**src/rtl/axis_frame_mux_pkg.sv**
```systemverilog
// ---------------------------------------------------------------------------
// Shared definitions for the AXI4-Stream frame-boundary multiplexer.
//
// vga_pkg : video timing helpers; get_v_res() supplies the active line count
//           of the VGA mode driven by the stream-to-VGA bridge.
// axi_pkg : state encoding for the frame multiplexer FSM.
// ---------------------------------------------------------------------------
package vga_pkg;

  // Active lines per frame of the 800x600 VGA mode.
  function automatic int get_v_res();
    return 600;
  endfunction

endpackage

package axi_pkg;

  // HUNT: waiting for start-of-frame on the active source.
  // PASS: forwarding the active source to the sink.
  typedef enum logic {
    HUNT = 1'b0,
    PASS = 1'b1
  } axis_mux_state_e;

endpackage

```
**src/rtl/axis_frame_tracker.sv**
```systemverilog
// ---------------------------------------------------------------------------
// axis_frame_tracker
// Follows the line/frame position of the beats that the multiplexer actually
// forwards, flags the last beat of a frame and detects a start-of-frame that
// arrives somewhere other than the first beat of a frame.
//
// Ports
//   clk, rst   : clock, asynchronous active-high reset
//   beat       : a beat of the active source was accepted this cycle
//   last       : tlast of that beat (end of line)
//   sof        : tuser[0] of that beat (start of frame)
//   frame_end  : combinational, the accepted beat closes the final line
//   sof_err    : registered one-cycle pulse after a misplaced SOF beat
// ---------------------------------------------------------------------------
module axis_frame_tracker #(
  parameter int V_RES = 600
) (
  input  logic clk,
  input  logic rst,
  input  logic beat,
  input  logic last,
  input  logic sof,
  output logic frame_end,
  output logic sof_err
);

  localparam int LW = (V_RES > 1) ? $clog2(V_RES) : 1;
  localparam logic [LW-1:0] LAST_LINE = LW'(V_RES - 1);

  logic [LW-1:0] line_cnt;
  logic [LW-1:0] base_line;
  logic          mid_line;
  logic          misplaced;

  // Any SOF beat starts a new frame, so the line it belongs to is line 0
  // regardless of where the counter was; an SOF that finds the counter away
  // from the frame start means the previous frame was truncated.
  always_comb begin
    misplaced = beat & sof & ((line_cnt != '0) | mid_line);
    base_line = sof ? '0 : line_cnt;
    frame_end = beat & last & (base_line == LAST_LINE);
  end

  always_ff @(posedge clk or posedge rst) begin
    if (rst) begin
      line_cnt <= '0;
      mid_line <= 1'b0;
      sof_err  <= 1'b0;
    end else begin
      sof_err <= misplaced;
      if (beat) begin
        if (last) begin
          mid_line <= 1'b0;
          line_cnt <= frame_end ? '0 : base_line + 1'b1;
        end else begin
          mid_line <= 1'b1;
          line_cnt <= base_line;
        end
      end
    end
  end

endmodule

```
**src/rtl/axis_frame_mux.sv**
```systemverilog
// ---------------------------------------------------------------------------
// axis_frame_mux
// Shares one AXI4-Stream video sink between two video sources, switching
// only between complete frames. After a switch the new source is hunted for
// start-of-frame (tuser[0]) before anything is forwarded.
//
// Ports
//   clk_i, rst_i          : AXI clock, asynchronous active-high reset
//   sel_i                 : requested source (0 = s0, 1 = s1)
//   s0_* / s1_*           : source streams (tdata/tuser/tlast/tvalid in,
//                           tready out)
//   m_*                   : stream to the sink (tready in)
//   active_o              : source currently owning the sink
//   pending_o             : switch requested but not yet taken
//   frame_cnt_o           : complete frames forwarded (wraps)
//   sof_err_o             : one-cycle pulse on a misplaced SOF
//
// Configuration macro
//   AXIS_FRAME_MUX_FLUSH_EN : when defined the inactive source is drained
//                             (tready=1, beats discarded) so it free-runs;
//                             otherwise it is held off with tready=0.
// ---------------------------------------------------------------------------
module axis_frame_mux
  import axi_pkg::*;
#(
  parameter int DATA_WIDTH = 16,
  parameter int USER_WIDTH = 1,
  parameter int V_RES      = vga_pkg::get_v_res()
) (
  input  logic                  clk_i,
  input  logic                  rst_i,
  input  logic                  sel_i,
  input  logic [DATA_WIDTH-1:0] s0_tdata,
  input  logic [USER_WIDTH-1:0] s0_tuser,
  input  logic                  s0_tlast,
  input  logic                  s0_tvalid,
  output logic                  s0_tready,
  input  logic [DATA_WIDTH-1:0] s1_tdata,
  input  logic [USER_WIDTH-1:0] s1_tuser,
  input  logic                  s1_tlast,
  input  logic                  s1_tvalid,
  output logic                  s1_tready,
  output logic [DATA_WIDTH-1:0] m_tdata,
  output logic [USER_WIDTH-1:0] m_tuser,
  output logic                  m_tlast,
  output logic                  m_tvalid,
  input  logic                  m_tready,
  output logic                  active_o,
  output logic                  pending_o,
  output logic [15:0]           frame_cnt_o,
  output logic                  sof_err_o
);

  axis_mux_state_e state, state_nxt;
  logic act, act_nxt;

  logic [DATA_WIDTH-1:0] a_tdata;
  logic [USER_WIDTH-1:0] a_tuser;
  logic                  a_tlast;
  logic                  a_tvalid;
  logic                  a_tready;
  logic                  a_sof;
  logic                  inactive_ready;
  logic                  beat;
  logic                  frame_end;
  logic                  sof_err;

`ifdef AXIS_FRAME_MUX_FLUSH_EN
  assign inactive_ready = 1'b1;
`else
  assign inactive_ready = 1'b0;
`endif

  // Active-source view of the two inputs.
  assign a_tdata  = act ? s1_tdata  : s0_tdata;
  assign a_tuser  = act ? s1_tuser  : s0_tuser;
  assign a_tlast  = act ? s1_tlast  : s0_tlast;
  assign a_tvalid = act ? s1_tvalid : s0_tvalid;
  assign a_sof    = a_tuser[0];

  // In HUNT everything but the SOF beat is drained; the SOF beat is left
  // waiting on the source so it becomes the first beat forwarded in PASS.
  // A change of sel_i in HUNT simply retargets the hunt. In PASS a switch
  // is only taken on the beat that closes the frame.
  always_comb begin
    state_nxt = state;
    act_nxt   = act;
    a_tready  = 1'b0;
    case (state)
      HUNT: begin
        a_tready = a_tvalid & ~a_sof;
        if (sel_i != act) begin
          act_nxt = sel_i;
        end else if (a_tvalid & a_sof) begin
          state_nxt = PASS;
        end
      end
      PASS: begin
        a_tready = m_tready;
        if (frame_end && (sel_i != act)) begin
          act_nxt   = sel_i;
          state_nxt = HUNT;
        end
      end
    endcase
  end

  always_ff @(posedge clk_i or posedge rst_i) begin
    if (rst_i) begin
      state       <= HUNT;
      act         <= 1'b0;
      frame_cnt_o <= '0;
    end else begin
      state <= state_nxt;
      act   <= act_nxt;
      if (frame_end) begin
        frame_cnt_o <= frame_cnt_o + 16'd1;
      end
    end
  end

  assign s0_tready = act ? inactive_ready : a_tready;
  assign s1_tready = act ? a_tready : inactive_ready;

  assign m_tdata  = a_tdata;
  assign m_tuser  = a_tuser;
  assign m_tlast  = a_tlast;
  assign m_tvalid = (state == PASS) & a_tvalid;

  // Only beats handed to the sink count towards line/frame position.
  assign beat = (state == PASS) & a_tvalid & m_tready;

  axis_frame_tracker #(
    .V_RES(V_RES)
  ) u_tracker (
    .clk      (clk_i),
    .rst      (rst_i),
    .beat     (beat),
    .last     (a_tlast),
    .sof      (a_sof),
    .frame_end(frame_end),
    .sof_err  (sof_err)
  );

  assign active_o  = act;
  assign pending_o = (state == PASS) & (sel_i != act);
  assign sof_err_o = sof_err;

endmodule

```
**config.mk**
```make
export PLATFORM = ihp-sg13g2
export DESIGN_NAME = axis_frame_mux
export DESIGN_NICKNAME = d
export VERILOG_FILES = /design/src/rtl/axis_frame_mux_pkg.sv /design/src/rtl/axis_frame_tracker.sv /design/src/rtl/axis_frame_mux.sv
export SDC_FILE = /design/constraint.sdc
export NUM_CORES = 1
export LEC_CHECK = 0
export BUFFER_PORTS_ARGS = -buffer_cell sg13g2_buf_2
export CORE_ASPECT_RATIO = 0.75
export CORE_MARGIN = 18
export CORE_UTILIZATION = 25
export DETAILED_ROUTE_END_ITERATION = 10
export PLACE_DENSITY = 0.51
export SLEW_MARGIN = 20
export SYNTH_ARGS = -nofsm -noshare
export SYNTH_HDL_FRONTEND = slang
export SYNTH_SLANG_ARGS = --single-unit
```
**constraint.sdc**
```tcl
create_clock -name clk_i -period 1.92 [get_ports clk_i]
set_input_delay 0.288 -clock clk_i [delete_from_list [all_inputs] [get_ports clk_i]]
set_output_delay 0.288 -clock clk_i [all_outputs]
set_load 0.005 [all_outputs]
```
==> results of run 1 <==
logic make-up after synthesis:
family | after synthesis | share of synthesized area
simple gates | 72 | 0.2203
flops | 30 | 0.4610
compound gates | 29 | 0.08935
mux | 19 | 0.1087
xor+xnor | 17 | 0.07741
buf+inv | 15 | 0.04326
registers in the layout, summed over array words and instances (netlist names):
name                flops
u_tracker.line_cnt     10
state                   1
u_tracker.sof_err       1
u_tracker.mid_line      1
active_o                1
frame_cnt_o            16
power breakdown:
group / total, mW / internal [mW] / switching, mW
Combinational: 0.509 / 0.277 / 0.232
Clock: 0.327 / 0.174 / 0.152
Sequential: 0.953 / 0.910 / 0.0433
cells in the mapped netlist:
cell | n | share of area
sg13g2_nor2b_1 | 1 | 0.0028
sg13g2_nand2b_1 | 3 | 0.0085
sg13g2_nor4_2 | 3 | 0.020
sg13g2_nor4_1 | 2 | 0.0068
sg13g2_a21oi_2 | 1 | 0.0046
sg13g2_nand2_1 | 21 | 0.048
sg13g2_mux2_1 | 18 | 0.10
sg13g2_nor2_1 | 2 | 0.0046
sg13g2_xnor2_1 | 12 | 0.055
sg13g2_inv_2 | 1 | 0.0023
sg13g2_and2_1 | 6 | 0.017
sg13g2_and3_1 | 4 | 0.016
sg13g2_nand3_1 | 10 | 0.028
sg13g2_o21ai_1 | 17 | 0.048
sg13g2_nand4_1 | 6 | 0.020
sg13g2_mux2_2 | 1 | 0.0063
sg13g2_a22oi_1 | 1 | 0.0034
sg13g2_and4_1 | 1 | 0.0046
sg13g2_inv_1 | 6 | 0.010
sg13g2_nor3_1 | 8 | 0.023
sg13g2_dfrbpq_1 | 30 | 0.46
sg13g2_nor2b_2 | 1 | 0.0040
sg13g2_buf_4 | 1 | 0.0046
sg13g2_xor2_1 | 5 | 0.023
sg13g2_buf_8 | 2 | 0.015
sg13g2_a21oi_1 | 6 | 0.017
sg13g2_and3_2 | 1 | 0.0040
sg13g2_or3_1 | 2 | 0.0080
sg13g2_nand3b_1 | 1 | 0.0040
sg13g2_a21o_1 | 4 | 0.016
sg13g2_buf_1 | 5 | 0.011
through the flow:
stage	power [mW]	setup slack (ps)
CTS	1.802	280.3
global route	1.883	124.1
global placement	1.470	326.4
floorplan	1.294	578.0
finish	1.789	312.8
detailed placement	1.474	234.5
final cells by class:
| class | instances | area [µm²] | share of cell area |
|---|---|---|---|
| multi-input combinational | 137 | 1580 | 0.3897 |
| sequential | 30 | 1470 | 0.3624 |
| clock buffer | 9 | 130.6 | 0.03221 |
| timing repair buffer | 93 | 823.7 | 0.2031 |
| inverter | 7 | 39.92 | 0.009843 |
| clock inverter | 2 | 10.89 | 0.002685 |
per-layer routing:
layer   routed length, µm  GRT usage  vias up
Metal4                 66          0        0
Metal3               3128    0.07476       14
Metal2               4187     0.1206      701
Metal5                  0          0        -
Metal1                  -          -      857
worst max-delay path by stage:
stage                   from  slack (ps)  cells after the start              end
floorplan           s0_tuser         580                      8  frame_cnt_o[13]
global placement    s0_tuser         330                      9         active_o
detailed placement  s0_tuser         230                      9         active_o
CTS                 active_o         280                      7         active_o
global route        active_o         120                      7   frame_cnt_o[2]
finish              active_o         310                      7         active_o
cell usage in the layout, fill, tap and decap left out, types with 2 or more instances in the layout:
| cell type | instances |
|---|---|
| sg13g2_nand2b_1 | 3 |
| sg13g2_nor4_2 | 3 |
| sg13g2_nand4_1 | 6 |
| sg13g2_mux2_1 | 18 |
| sg13g2_nand2_1 | 21 |
| sg13g2_dfrbpq_1 | 30 |
| sg13g2_xor2_1 | 5 |
| sg13g2_a21oi_1 | 6 |
| sg13g2_nand3_1 | 10 |
| sg13g2_nor4_1 | 2 |
| sg13g2_o21ai_1 | 17 |
| sg13g2_buf_1 | 11 |
| sg13g2_a21o_1 | 4 |
| sg13g2_nor3_1 | 8 |
| sg13g2_inv_1 | 8 |
| sg13g2_and2_1 | 6 |
| sg13g2_or3_1 | 2 |
| sg13g2_buf_2 | 82 |
| sg13g2_xnor2_1 | 12 |
| sg13g2_buf_4 | 9 |
| sg13g2_nor2_1 | 2 |
| sg13g2_and3_1 | 4 |
==> results by group, run 1 <==
Drt
  – Antenna-violating nets left: 0
  – Number of remaining DRC errors: 0
  – Average routed wire per standard cell: 26.56 µm
  – Total number of vias: 1,572
  – Count of TritonRoute iterations in the first routing pass: 4
  – Drt via density: 5.655
  – Number of design-rule violations left by the first detailed-router iteration: 46
  – Routed wire length: 7383 µm

Hold path
  – Startpoint of the lowest-slack hold path: sel_i
  – Hold Crit Endpoint: active_o
  – Cell depth of the worst hold path: 2
  – Hold crit path type: in -> reg

Logic synthesis
  – Cell area after synthesis: 3188 µm²
  – Yosys Warn Count: 1
  – Per-instance average area after synthesis: 17.52 µm²
  – Number of storage elements in the synthesis netlist: 30
  – Post-Syn Instances: 182
  – Share of the yosys chip area belonging to registers: 0.4610
  – Netlist cell types: 31
  – Net count of the mapped netlist: 224

Layout
  – Antenna diode instance count: 0
  – Share of layout cells above drive strength 1: 0.3561
  – Final standard cell utilization of the core: 0.3299
  – Synthesis-to-layout area growth: 27.21%
  – Filler-free cell count of the finished design: 278
  – Net total in the final layout: 320
  – Final instance area: 4055 µm²
  – Count of filler cells inserted in the layout: 826

Status
  – Run status: finished, final reports clean

Worst setup path
  – CP Data Required Time: 2020 ps
  – R2r setup slk: 310 ps
  – Slowest library cell on the worst path: sg13g2_dfrbpq_1
  – Arrival time of data at the critical path endpoint: 1710 ps
  – Crit-path max cell delay: 270 ps
  – Crit-path cells: buf_1, mux2_1, nand3b_1, buf_1, or3_1, nand2_1, mux2_1
  – Category of the worst setup path launch point: flop
  – Crit path kind: reg -> reg
  – Dominant delay contributor by cell family on the critical path: simple AND/OR/NAND/NOR gates
  – Worst r2r src: active_o
  – Cell depth of the worst flop-to-flop path: 7
  – Largest fanout on the critical path: 7
  – Buffers plus inverters on the worst setup path: 2
  – Element type at the critical path end: flop
  – RR Endpoint: active_o

Global routing
  – Global routing usage summed across all routing layers: 0.04728
  – Vias in the first global route: 1,675
  – Leftover overflow at the end of global routing: 0
  – Initial antenna violation count: 0
  – Pin count of the biggest net entering global routing: 9
  – First-pass GRT wire length: 11,580 µm

STA
  – Top achievable clock speed: 622.2 MHz
  – Ratio of final minimum period to clock period: 0.8371
  – Final critical-path required period: 1607 ps
  – Final number of setup-violating endpoints: 0
  – Final hold viol count: 0
  – Unrepaired setup endpoints after global routing: false
  – Worst hold slack across all endpoints: 269.1 ps
  – Transition time at the pin with the least slew margin: 311.0 ps
  – Number of slew-limit violations in the final report: 0
  – Layout Skew: 7.062 ps
  – Setup Total Neg Slack: 0 ps
  – Pins over their fanout limit: 0
  – Worst slew margin relative to its limit: 0.8760

Clock tree
  – Deepest clock path buffer count: 2
  – CTS tree: built
  – Clock edge transition at the registers on the reported setup and hold paths: 40 ps
  – CTS Root Cell: sg13g2_buf_4
  – Number of gates resized after cts: 0
  – Clock latency on the worst-skew pair: 220 ps
  – CTS sink cnt: 30
  – TritonCTS buffer count: 9
  – Number of buffers added to fix hold violations after cts: 0
  – Post-CTS Setup Inserts: 0
  – Level count of the clock H-tree: 3

Placement
  – GP Congestion: 0.5013
  – Post-DP HPWL: 6111 µm
  – Number of buffers added on ports: 81
  – Instance count after placement with tap cells included: 267
  – Post-Place Cell Area: 3914 µm²

Die
  – Horiz. Die Dim: 166.4 µm
  – FP Rows: 25
  – Vertical die dimension: 133.8 µm
  – Floorplan core area: 12,290 µm²
  – Die footprint: 22,260 µm²
  – I/O pins: 82
  – Effective utilization at floorplan: 0.2593
  – Count of inserted tapcells: 0

Power
  – Peak ir drop on the vdd network: 2.145 mV
  – Leakage: 532.3 nW
  – Total power divided by cell area: 441.2 nW/µm²

Flow run
  – Max cap viols: 0
Power figures use the tool's default switching activity.
==> inputs of run 2 (changes only) <==
PLACE_DENSITY = 0.53   (was 0.51)
clock period = 1.3 ns   (was 1.92 ns; I/O delays follow)
==> run 2 against run 1 <==
  * Sequential cell count stayed put
  * Clock skew fell by 4.2 ps
  * Register-to-register slack worse by 300 ps
  * Wire length up 0.14%
  * Hold slack worse by 91 ps
  * Critical path depth did not move
  * Design area rose by 8.0%
  * Clock power up 45%
  * Total power rose by 52%
  * Clock-buffer cell count did not move
  * Final cell count rose by 11%
  * Critical endpoint is now frame_cnt_o[13]
  * Largest cell class unchanged
  * Highest routed layer unchanged
==> results by group, run 2 (same netlist as run 1, synthesis figures left out) <==
Status
  – Run status: finished, final reports clean

Global routing
  – Vias in the first global route: 1,844 (+10%)
  – Leftover overflow at the end of global routing: 0 (unchanged)
  – Pin count of the biggest net entering global routing: 9 (unchanged)
  – Global routing usage summed across all routing layers: 0.04759 (+0.0003128)
  – First-pass GRT wire length: 11,840 µm (+2.3%)
  – Initial antenna violation count: 0 (unchanged)

Placement
  – Post-DP HPWL: 6190 µm (+1.3%)
  – Number of buffers added on ports: 81 (unchanged)
  – GP Congestion: 0.5596 (+12%)

Drt
  – Average routed wire per standard cell: 24.00 µm (-9.6%)
  – Antenna-violating nets left: 0 (unchanged)
  – Drt via density: 5.429 (-4.0%)
  – Routed wire length: 7393 µm (+0.14%)
  – Count of TritonRoute iterations in the first routing pass: 4 (unchanged)
  – Total number of vias: 1,672 (+6.4%)
  – Number of remaining DRC errors: 0 (unchanged)
  – Number of design-rule violations left by the first detailed-router iteration: 76 (+65%)

Power
  – Clock group share of total power: 0.174 (-0.009)
  – Total power divided by cell area: 620.7 nW/µm² (+41%)
  – Peak ir drop on the vdd network: 7.392 mV (+240%)
  – Switching pwr: 629.3 µW (+47%)
  – Leakage: 517.4 nW (-2.8%)
  – Fraction of power consumed by combinational cells: 0.318 (+0.033)
  – Net Sw Frac: 0.2316 (-0.007423)
  – P_int: 2.088 mW (+53%)
  – Share of total power in sequential cells: 0.508 (-0.025)

STA
  – Layout Skew: 2.866 ps (-4.196 ps)
  – Worst hold slack across all endpoints: 177.7 ps (-91.36 ps)
  – Ratio of final minimum period to clock period: 0.9873 (+0.1502)
  – Final hold viol count: 0 (unchanged)
  – Number of slew-limit violations in the final report: 0 (unchanged)
  – Top achievable clock speed: 779.1 MHz (+25%)
  – Worst slew margin relative to its limit: 0.9145 (+0.03851)
  – Setup Total Neg Slack: 0 ps (unchanged)
  – Transition time at the pin with the least slew margin: 214.4 ps (-96.56 ps)
  – Final number of setup-violating endpoints: 0 (unchanged)
  – Final critical-path required period: 1283 ps (-323.7 ps)
  – Unrepaired setup endpoints after global routing: true
  – Pins over their fanout limit: 0 (unchanged)

Layout
  – Register containing the most flip-flops in the final layout: frame_cnt_o
  – Register area: 1473 µm² (+0.25%)
  – Multi-input gate area in the final layout: 1622 µm² (+2.6%)
  – Net total in the final layout: 350 (+9.4%)
  – Share of layout cells above drive strength 1: 0.3766 (+0.02051)
  – Count of filler cells inserted in the layout: 814 (-1.5%)
  – Synthesis-to-layout area growth: 37.34%
  – Max reg flops: 16 (unchanged)
  – Commonest non-fill, non-tap cell in the layout: sg13g2_buf_2
  – Most used cells in the layout excluding fill and tap cells: sg13g2_buf_2, sg13g2_buf_1, sg13g2_dfrbpq_1
  – Antenna diode instance count: 0 (unchanged)
  – Largest registers: frame_cnt_o x16, u_tracker.line_cnt x10

Clock tree
  – Clock latency on the worst-skew pair: 220 ps (about the same)
  – TritonCTS buffer count: 9 (unchanged)
  – Deepest clock path buffer count: 2 (unchanged)
  – CTS sink cnt: 30 (unchanged)
  – Level count of the clock H-tree: 3 (unchanged)
  – CTS Root Cell: sg13g2_buf_4
  – CTS tree: built
  – Clock edge transition at the registers on the reported setup and hold paths: 40 ps (about the same)

Worst setup path
  – Worst r2r src: u_tracker.line_cnt[5]
  – Crit path kind: reg -> reg
  – Start point of the critical path: u_tracker.line_cnt[5]
  – Largest fanout on the critical path: 6 (-1)
  – Category of the worst setup path launch point: flop
  – Arrival time of data at the critical path endpoint: 1390 ps (-320 ps)
  – CP Data Required Time: 1410 ps (-610 ps)
  – Element type at the critical path end: flop

Die
  – Horiz. Die Dim: 166.4 µm (unchanged)
  – Vertical die dimension: 133.8 µm (unchanged)
  – Count of inserted tapcells: 0 (unchanged)
  – FP Rows: 25 (unchanged)
  – I/O pins: 82 (unchanged)
  – Effective utilization at floorplan: 0.2593 (unchanged)
  – Die footprint: 22,260 µm² (unchanged)
  – Floorplan core area: 12,290 µm² (unchanged)

Flow run
  – Max cap viols: 0 (unchanged)

Hold path
  – Hold crit path type: in -> reg
  – Startpoint of the lowest-slack hold path: sel_i
run 2: cell count changes in the layout (fill, tap and decap cells not counted), sizes merged:
cell and delta:
buf +30
run 2: worst paths after layout:
path                                         end  slack (ps)  cells after the start
setup / recovery                 frame_cnt_o[13]          20                      7
hold / removal                          active_o         180                      2
setup reg to reg                 frame_cnt_o[13]          20                      7
hold reg to reg                  frame_cnt_o[15]         280                      1
max in group asynchronous         frame_cnt_o[0]         710                      4
min in group asynchronous  u_tracker.line_cnt[3]         340                      3
run 2: timing repair:
item	CTS	global route
endpoints found under the setup margin	10	22
hold endpoints to repair	0	0
setup buffers	0	2
resized for setup	6	9
pin swaps	2	4
hold buffers	0	0
run 2: area by class of cell:
| type | instances | share of cell area |
|---|---|---|
| multi-input combinational | 137 | 0.3705 |
| timing repair buffer | 123 | 0.2516 |
| clock buffer | 9 | 0.02984 |
| clock inverter | 2 | 0.002487 |
| inverter | 7 | 0.009117 |
| sequential | 30 | 0.3365 |
run 2: metrics by stage:
| step | setup slack (ps) | total power [mW] | cells | util | area, µm² |
|---|---|---|---|---|---|
| final | 16.52 | 2.718 | 308 | 0.3562 | 4378 |
| after global routing | -80.51 | 2.872 | 308 | 0.3562 | 4378 |
| after CTS | 3.237 | 2.742 | 306 | 0.3511 | 4316 |
| after detailed placement | -22.44 | 2.218 | 295 | 0.3376 | 4150 |
| after global placement | -14.57 | 2.213 | 295 | 0.3376 | 4150 |
| after floorplan | 11.09 | 1.911 | 182 | - | 3188 |
run 2: power groups by stage:
| stage | clock network, mW | logic, mW | registers, mW |
|---|---|---|---|
| floorplan | 0 | 0.516 | 1.39 |
| global placement | 0 | 0.825 | 1.39 |
| detailed placement | 0 | 0.828 | 1.39 |
| CTS | 0.492 | 0.870 | 1.38 |
| global route | 0.532 | 0.953 | 1.39 |
| finish | 0.473 | 0.865 | 1.38 |
run 2: layer usage:
layer	part of all wire	global-route usage	routed length, µm
Metal3	0.45	0.08093	3321
Metal4	0.0074	0	55
Metal5	0	0	0
Metal2	0.54	0.1137	4016
run 2: critical path: stages, from the launching register on:
cell             delay, ps
sg13g2_dfrbpq_1        190
sg13g2_nor4_2          190
sg13g2_nand4_1         160
sg13g2_buf_4           120
sg13g2_nor4_2          140
sg13g2_buf_8           130
sg13g2_nand4_1         130
sg13g2_xnor2_1         110
==> inputs of run 3 (changes only) <==
CTS_CLUSTER_SIZE = 7   (was default)
PLACE_DENSITY = 0.52   (was 0.53)
==> run 3 against run 2 <==
  * Sequential power about the same
  * Sequential cell count is the same
  * Combinational power rose by 7.5%
  * Clock skew increased by 3.9 ps
  * Die area unchanged
==> results by group, run 3 (same netlist as run 1, synthesis figures left out) <==
Status
  – Run status: finished, final reports clean

Layout
  – Share of layout cells above drive strength 1: 0.3642 (-0.01241)
  – Max reg flops: 16 (unchanged)
  – Most used cells in the layout excluding fill and tap cells: sg13g2_buf_2, sg13g2_buf_1, sg13g2_dfrbpq_1
  – Net total in the final layout: 355 (+1.4%)
  – Largest registers: frame_cnt_o x16, u_tracker.line_cnt x10
  – Synthesis-to-layout area growth: 38.13%
  – Final standard cell utilization of the core: 0.3582 (+0.002067)
  – Antenna diode instance count: 0 (unchanged)
  – Commonest non-fill, non-tap cell in the layout: sg13g2_buf_2
  – Register containing the most flip-flops in the final layout: frame_cnt_o
  – Filler-free cell count of the finished design: 313 (+1.6%)

Power
  – Total power divided by cell area: 634.9 nW/µm² (+2.3%)
  – Switching pwr: 657.1 µW (+4.4%)
  – Peak ir drop on the vdd network: 10.04 mV (+36%)
  – Fraction of power consumed by combinational cells: 0.333 (+0.015)
  – Clock group share of total power: 0.173 (about the same)
  – Leakage: 513.4 nW (-0.77%)
  – P_int: 2.138 mW (+2.4%)
  – Share of total power in sequential cells: 0.494 (-0.014)
  – Net Sw Frac: 0.2350 (+0.003458)

Die
  – Die footprint: 22,260 µm² (unchanged)
  – FP Rows: 25 (unchanged)
  – Effective utilization at floorplan: 0.2593 (unchanged)
  – Vertical die dimension: 133.8 µm (unchanged)
  – Count of inserted tapcells: 0 (unchanged)
  – I/O pins: 82 (unchanged)
  – Horiz. Die Dim: 166.4 µm (unchanged)
  – Floorplan core area: 12,290 µm² (unchanged)

STA
  – Final number of setup-violating endpoints: 0 (unchanged)
  – Worst hold slack across all endpoints: 176.9 ps (-0.8760 ps)
  – Transition time at the pin with the least slew margin: 221.8 ps (+7.397 ps)
  – Ratio of final minimum period to clock period: 0.9972 (+0.009941)
  – Top achievable clock speed: 771.4 MHz (-1.0%)
  – Number of slew-limit violations in the final report: 0 (unchanged)
  – Worst slew margin relative to its limit: 0.9115 (-0.002950)
  – Unrepaired setup endpoints after global routing: true
  – Pins over their fanout limit: 0 (unchanged)
  – Final hold viol count: 0 (unchanged)
  – Layout Skew: 6.726 ps (+3.860 ps)
  – Final critical-path required period: 1296 ps (+12.92 ps)
  – Final setup margin: 3.601 ps (-12.92 ps)
  – Setup Total Neg Slack: 0 ps (unchanged)

Clock tree
  – Level count of the clock H-tree: 3 (unchanged)
  – Clock latency on the worst-skew pair: 230 ps (about the same)
  – Clock edge transition at the registers on the reported setup and hold paths: 40 ps (about the same)
  – CTS tree: built
  – CTS Root Cell: sg13g2_buf_4
  – TritonCTS buffer count: 9 (unchanged)
  – CTS sink cnt: 30 (unchanged)
  – Number of buffers added to fix hold violations after cts: 0 (unchanged)
  – Deepest clock path buffer count: 2 (unchanged)

Placement
  – GP Congestion: 0.5463 (-2.4%)
  – Post-DP HPWL: 6266 µm (+1.2%)
  – Instance count after placement with tap cells included: 296 (+0.34%)
  – Number of buffers added on ports: 81 (unchanged)
  – Worst Setup Slack post-DPL: -66.67 ps (-44.24 ps)

Hold path
  – Startpoint of the lowest-slack hold path: sel_i
  – Hold crit path type: in -> reg

Drt
  – Antenna-violating nets left: 0 (unchanged)
  – Count of TritonRoute iterations in the first routing pass: 5 (+1)
  – Average routed wire per standard cell: 24.41 µm (+1.7%)
  – Routed wire length: 7641 µm (+3.4%)
  – Total number of vias: 1,698 (+1.6%)
  – Number of design-rule violations left by the first detailed-router iteration: 74 (-2.6%)
  – Number of remaining DRC errors: 0 (unchanged)
  – Drt via density: 5.425 (about the same)

Global routing
  – Leftover overflow at the end of global routing: 0 (unchanged)
  – Vias in the first global route: 1,814 (-1.6%)
  – First-pass GRT wire length: 12,060 µm (+1.8%)
  – Pin count of the biggest net entering global routing: 9 (unchanged)
  – Global routing usage summed across all routing layers: 0.04871 (+0.001117)
  – Initial antenna violation count: 0 (unchanged)

Worst setup path
  – Category of the worst setup path launch point: flop
  – Worst r2r src: u_tracker.line_cnt[3]
  – Largest fanout on the critical path: 4 (-2)
  – Element type at the critical path end: flop
  – CP Data Required Time: 1400 ps (about the same)
  – Start point of the critical path: u_tracker.line_cnt[3]
  – Crit path kind: reg -> reg
  – Arrival time of data at the critical path endpoint: 1390 ps (about the same)

Flow run
  – Max cap viols: 0 (unchanged)
-- run 3: area by class of cell --
| class | instances | area [µm²] |
|---|---|---|
| Timing Repair Buffer | 128 | 1154 |
| Multi-Input combinational cell | 137 | 1595 |
| Clock buffer | 9 | 130.6 |
| Sequential cell | 30 | 1473 |
| Clock inverter | 2 | 10.89 |
| Inverter | 7 | 39.92 |
| Fill cell | 828 | 7889 |
-- run 3: path summary, 6_finish.rpt --
| kind | to | cells after the start | slack, ps |
|---|---|---|---|
| max | frame_cnt_o[5] | 7 | 4 |
| min | active_o | 2 | 180 |
| max reg2reg | frame_cnt_o[5] | 7 | 4 |
| min reg2reg | frame_cnt_o[15] | 1 | 280 |
| max in group asynchronous | frame_cnt_o[2] | 3 | 680 |
| min in group asynchronous | u_tracker.line_cnt[3] | 2 | 320 |
-- run 3: per-stage QoR --
stage                     area (µm²)  power, mW
after CTS                       4311      2.744
final                           4404      2.796
after detailed placement        4144      2.225
after global placement          4144      2.218
after global routing            4404      2.950
after floorplan                 3188      1.911
-- run 3: layer usage --
metal,vias up,wire length (µm),global-route usage,part of all wire
Metal4,2,113,0,0.015
Metal2,739,4015,0.1181,0.53
Metal3,29,3504,0.08155,0.46
Metal1,928,-,-,-
Metal5,-,7,0,0.00092
-- run 3: what timing repair did --
item,CTS,global route
pin swaps,1,10
cloned,0,0
resized for setup,6,12
setup endpoints to repair,15,22
setup buffers,1,5
-- run 3: worst max-delay path: stages, from the launching register on --
cell and delay (ps):
sg13g2_dfrbpq_2 190, sg13g2_nor4_2 210, sg13g2_nand4_1 140, sg13g2_buf_2 120, sg13g2_nor4_2 210, sg13g2_buf_1 130, sg13g2_buf_1 80, sg13g2_xor2_1 90
-- run 3: power by group through the flow --
| stage | registers [mW] | clock network (mW) | logic (mW) |
|---|---|---|---|
| floorplan | 1.39 | 0 | 0.516 |
| global placement | 1.39 | 0 | 0.827 |
| detailed placement | 1.39 | 0 | 0.832 |
| CTS | 1.38 | 0.500 | 0.860 |
| global route | 1.39 | 0.539 | 1.02 |
| finish | 1.38 | 0.484 | 0.930 |
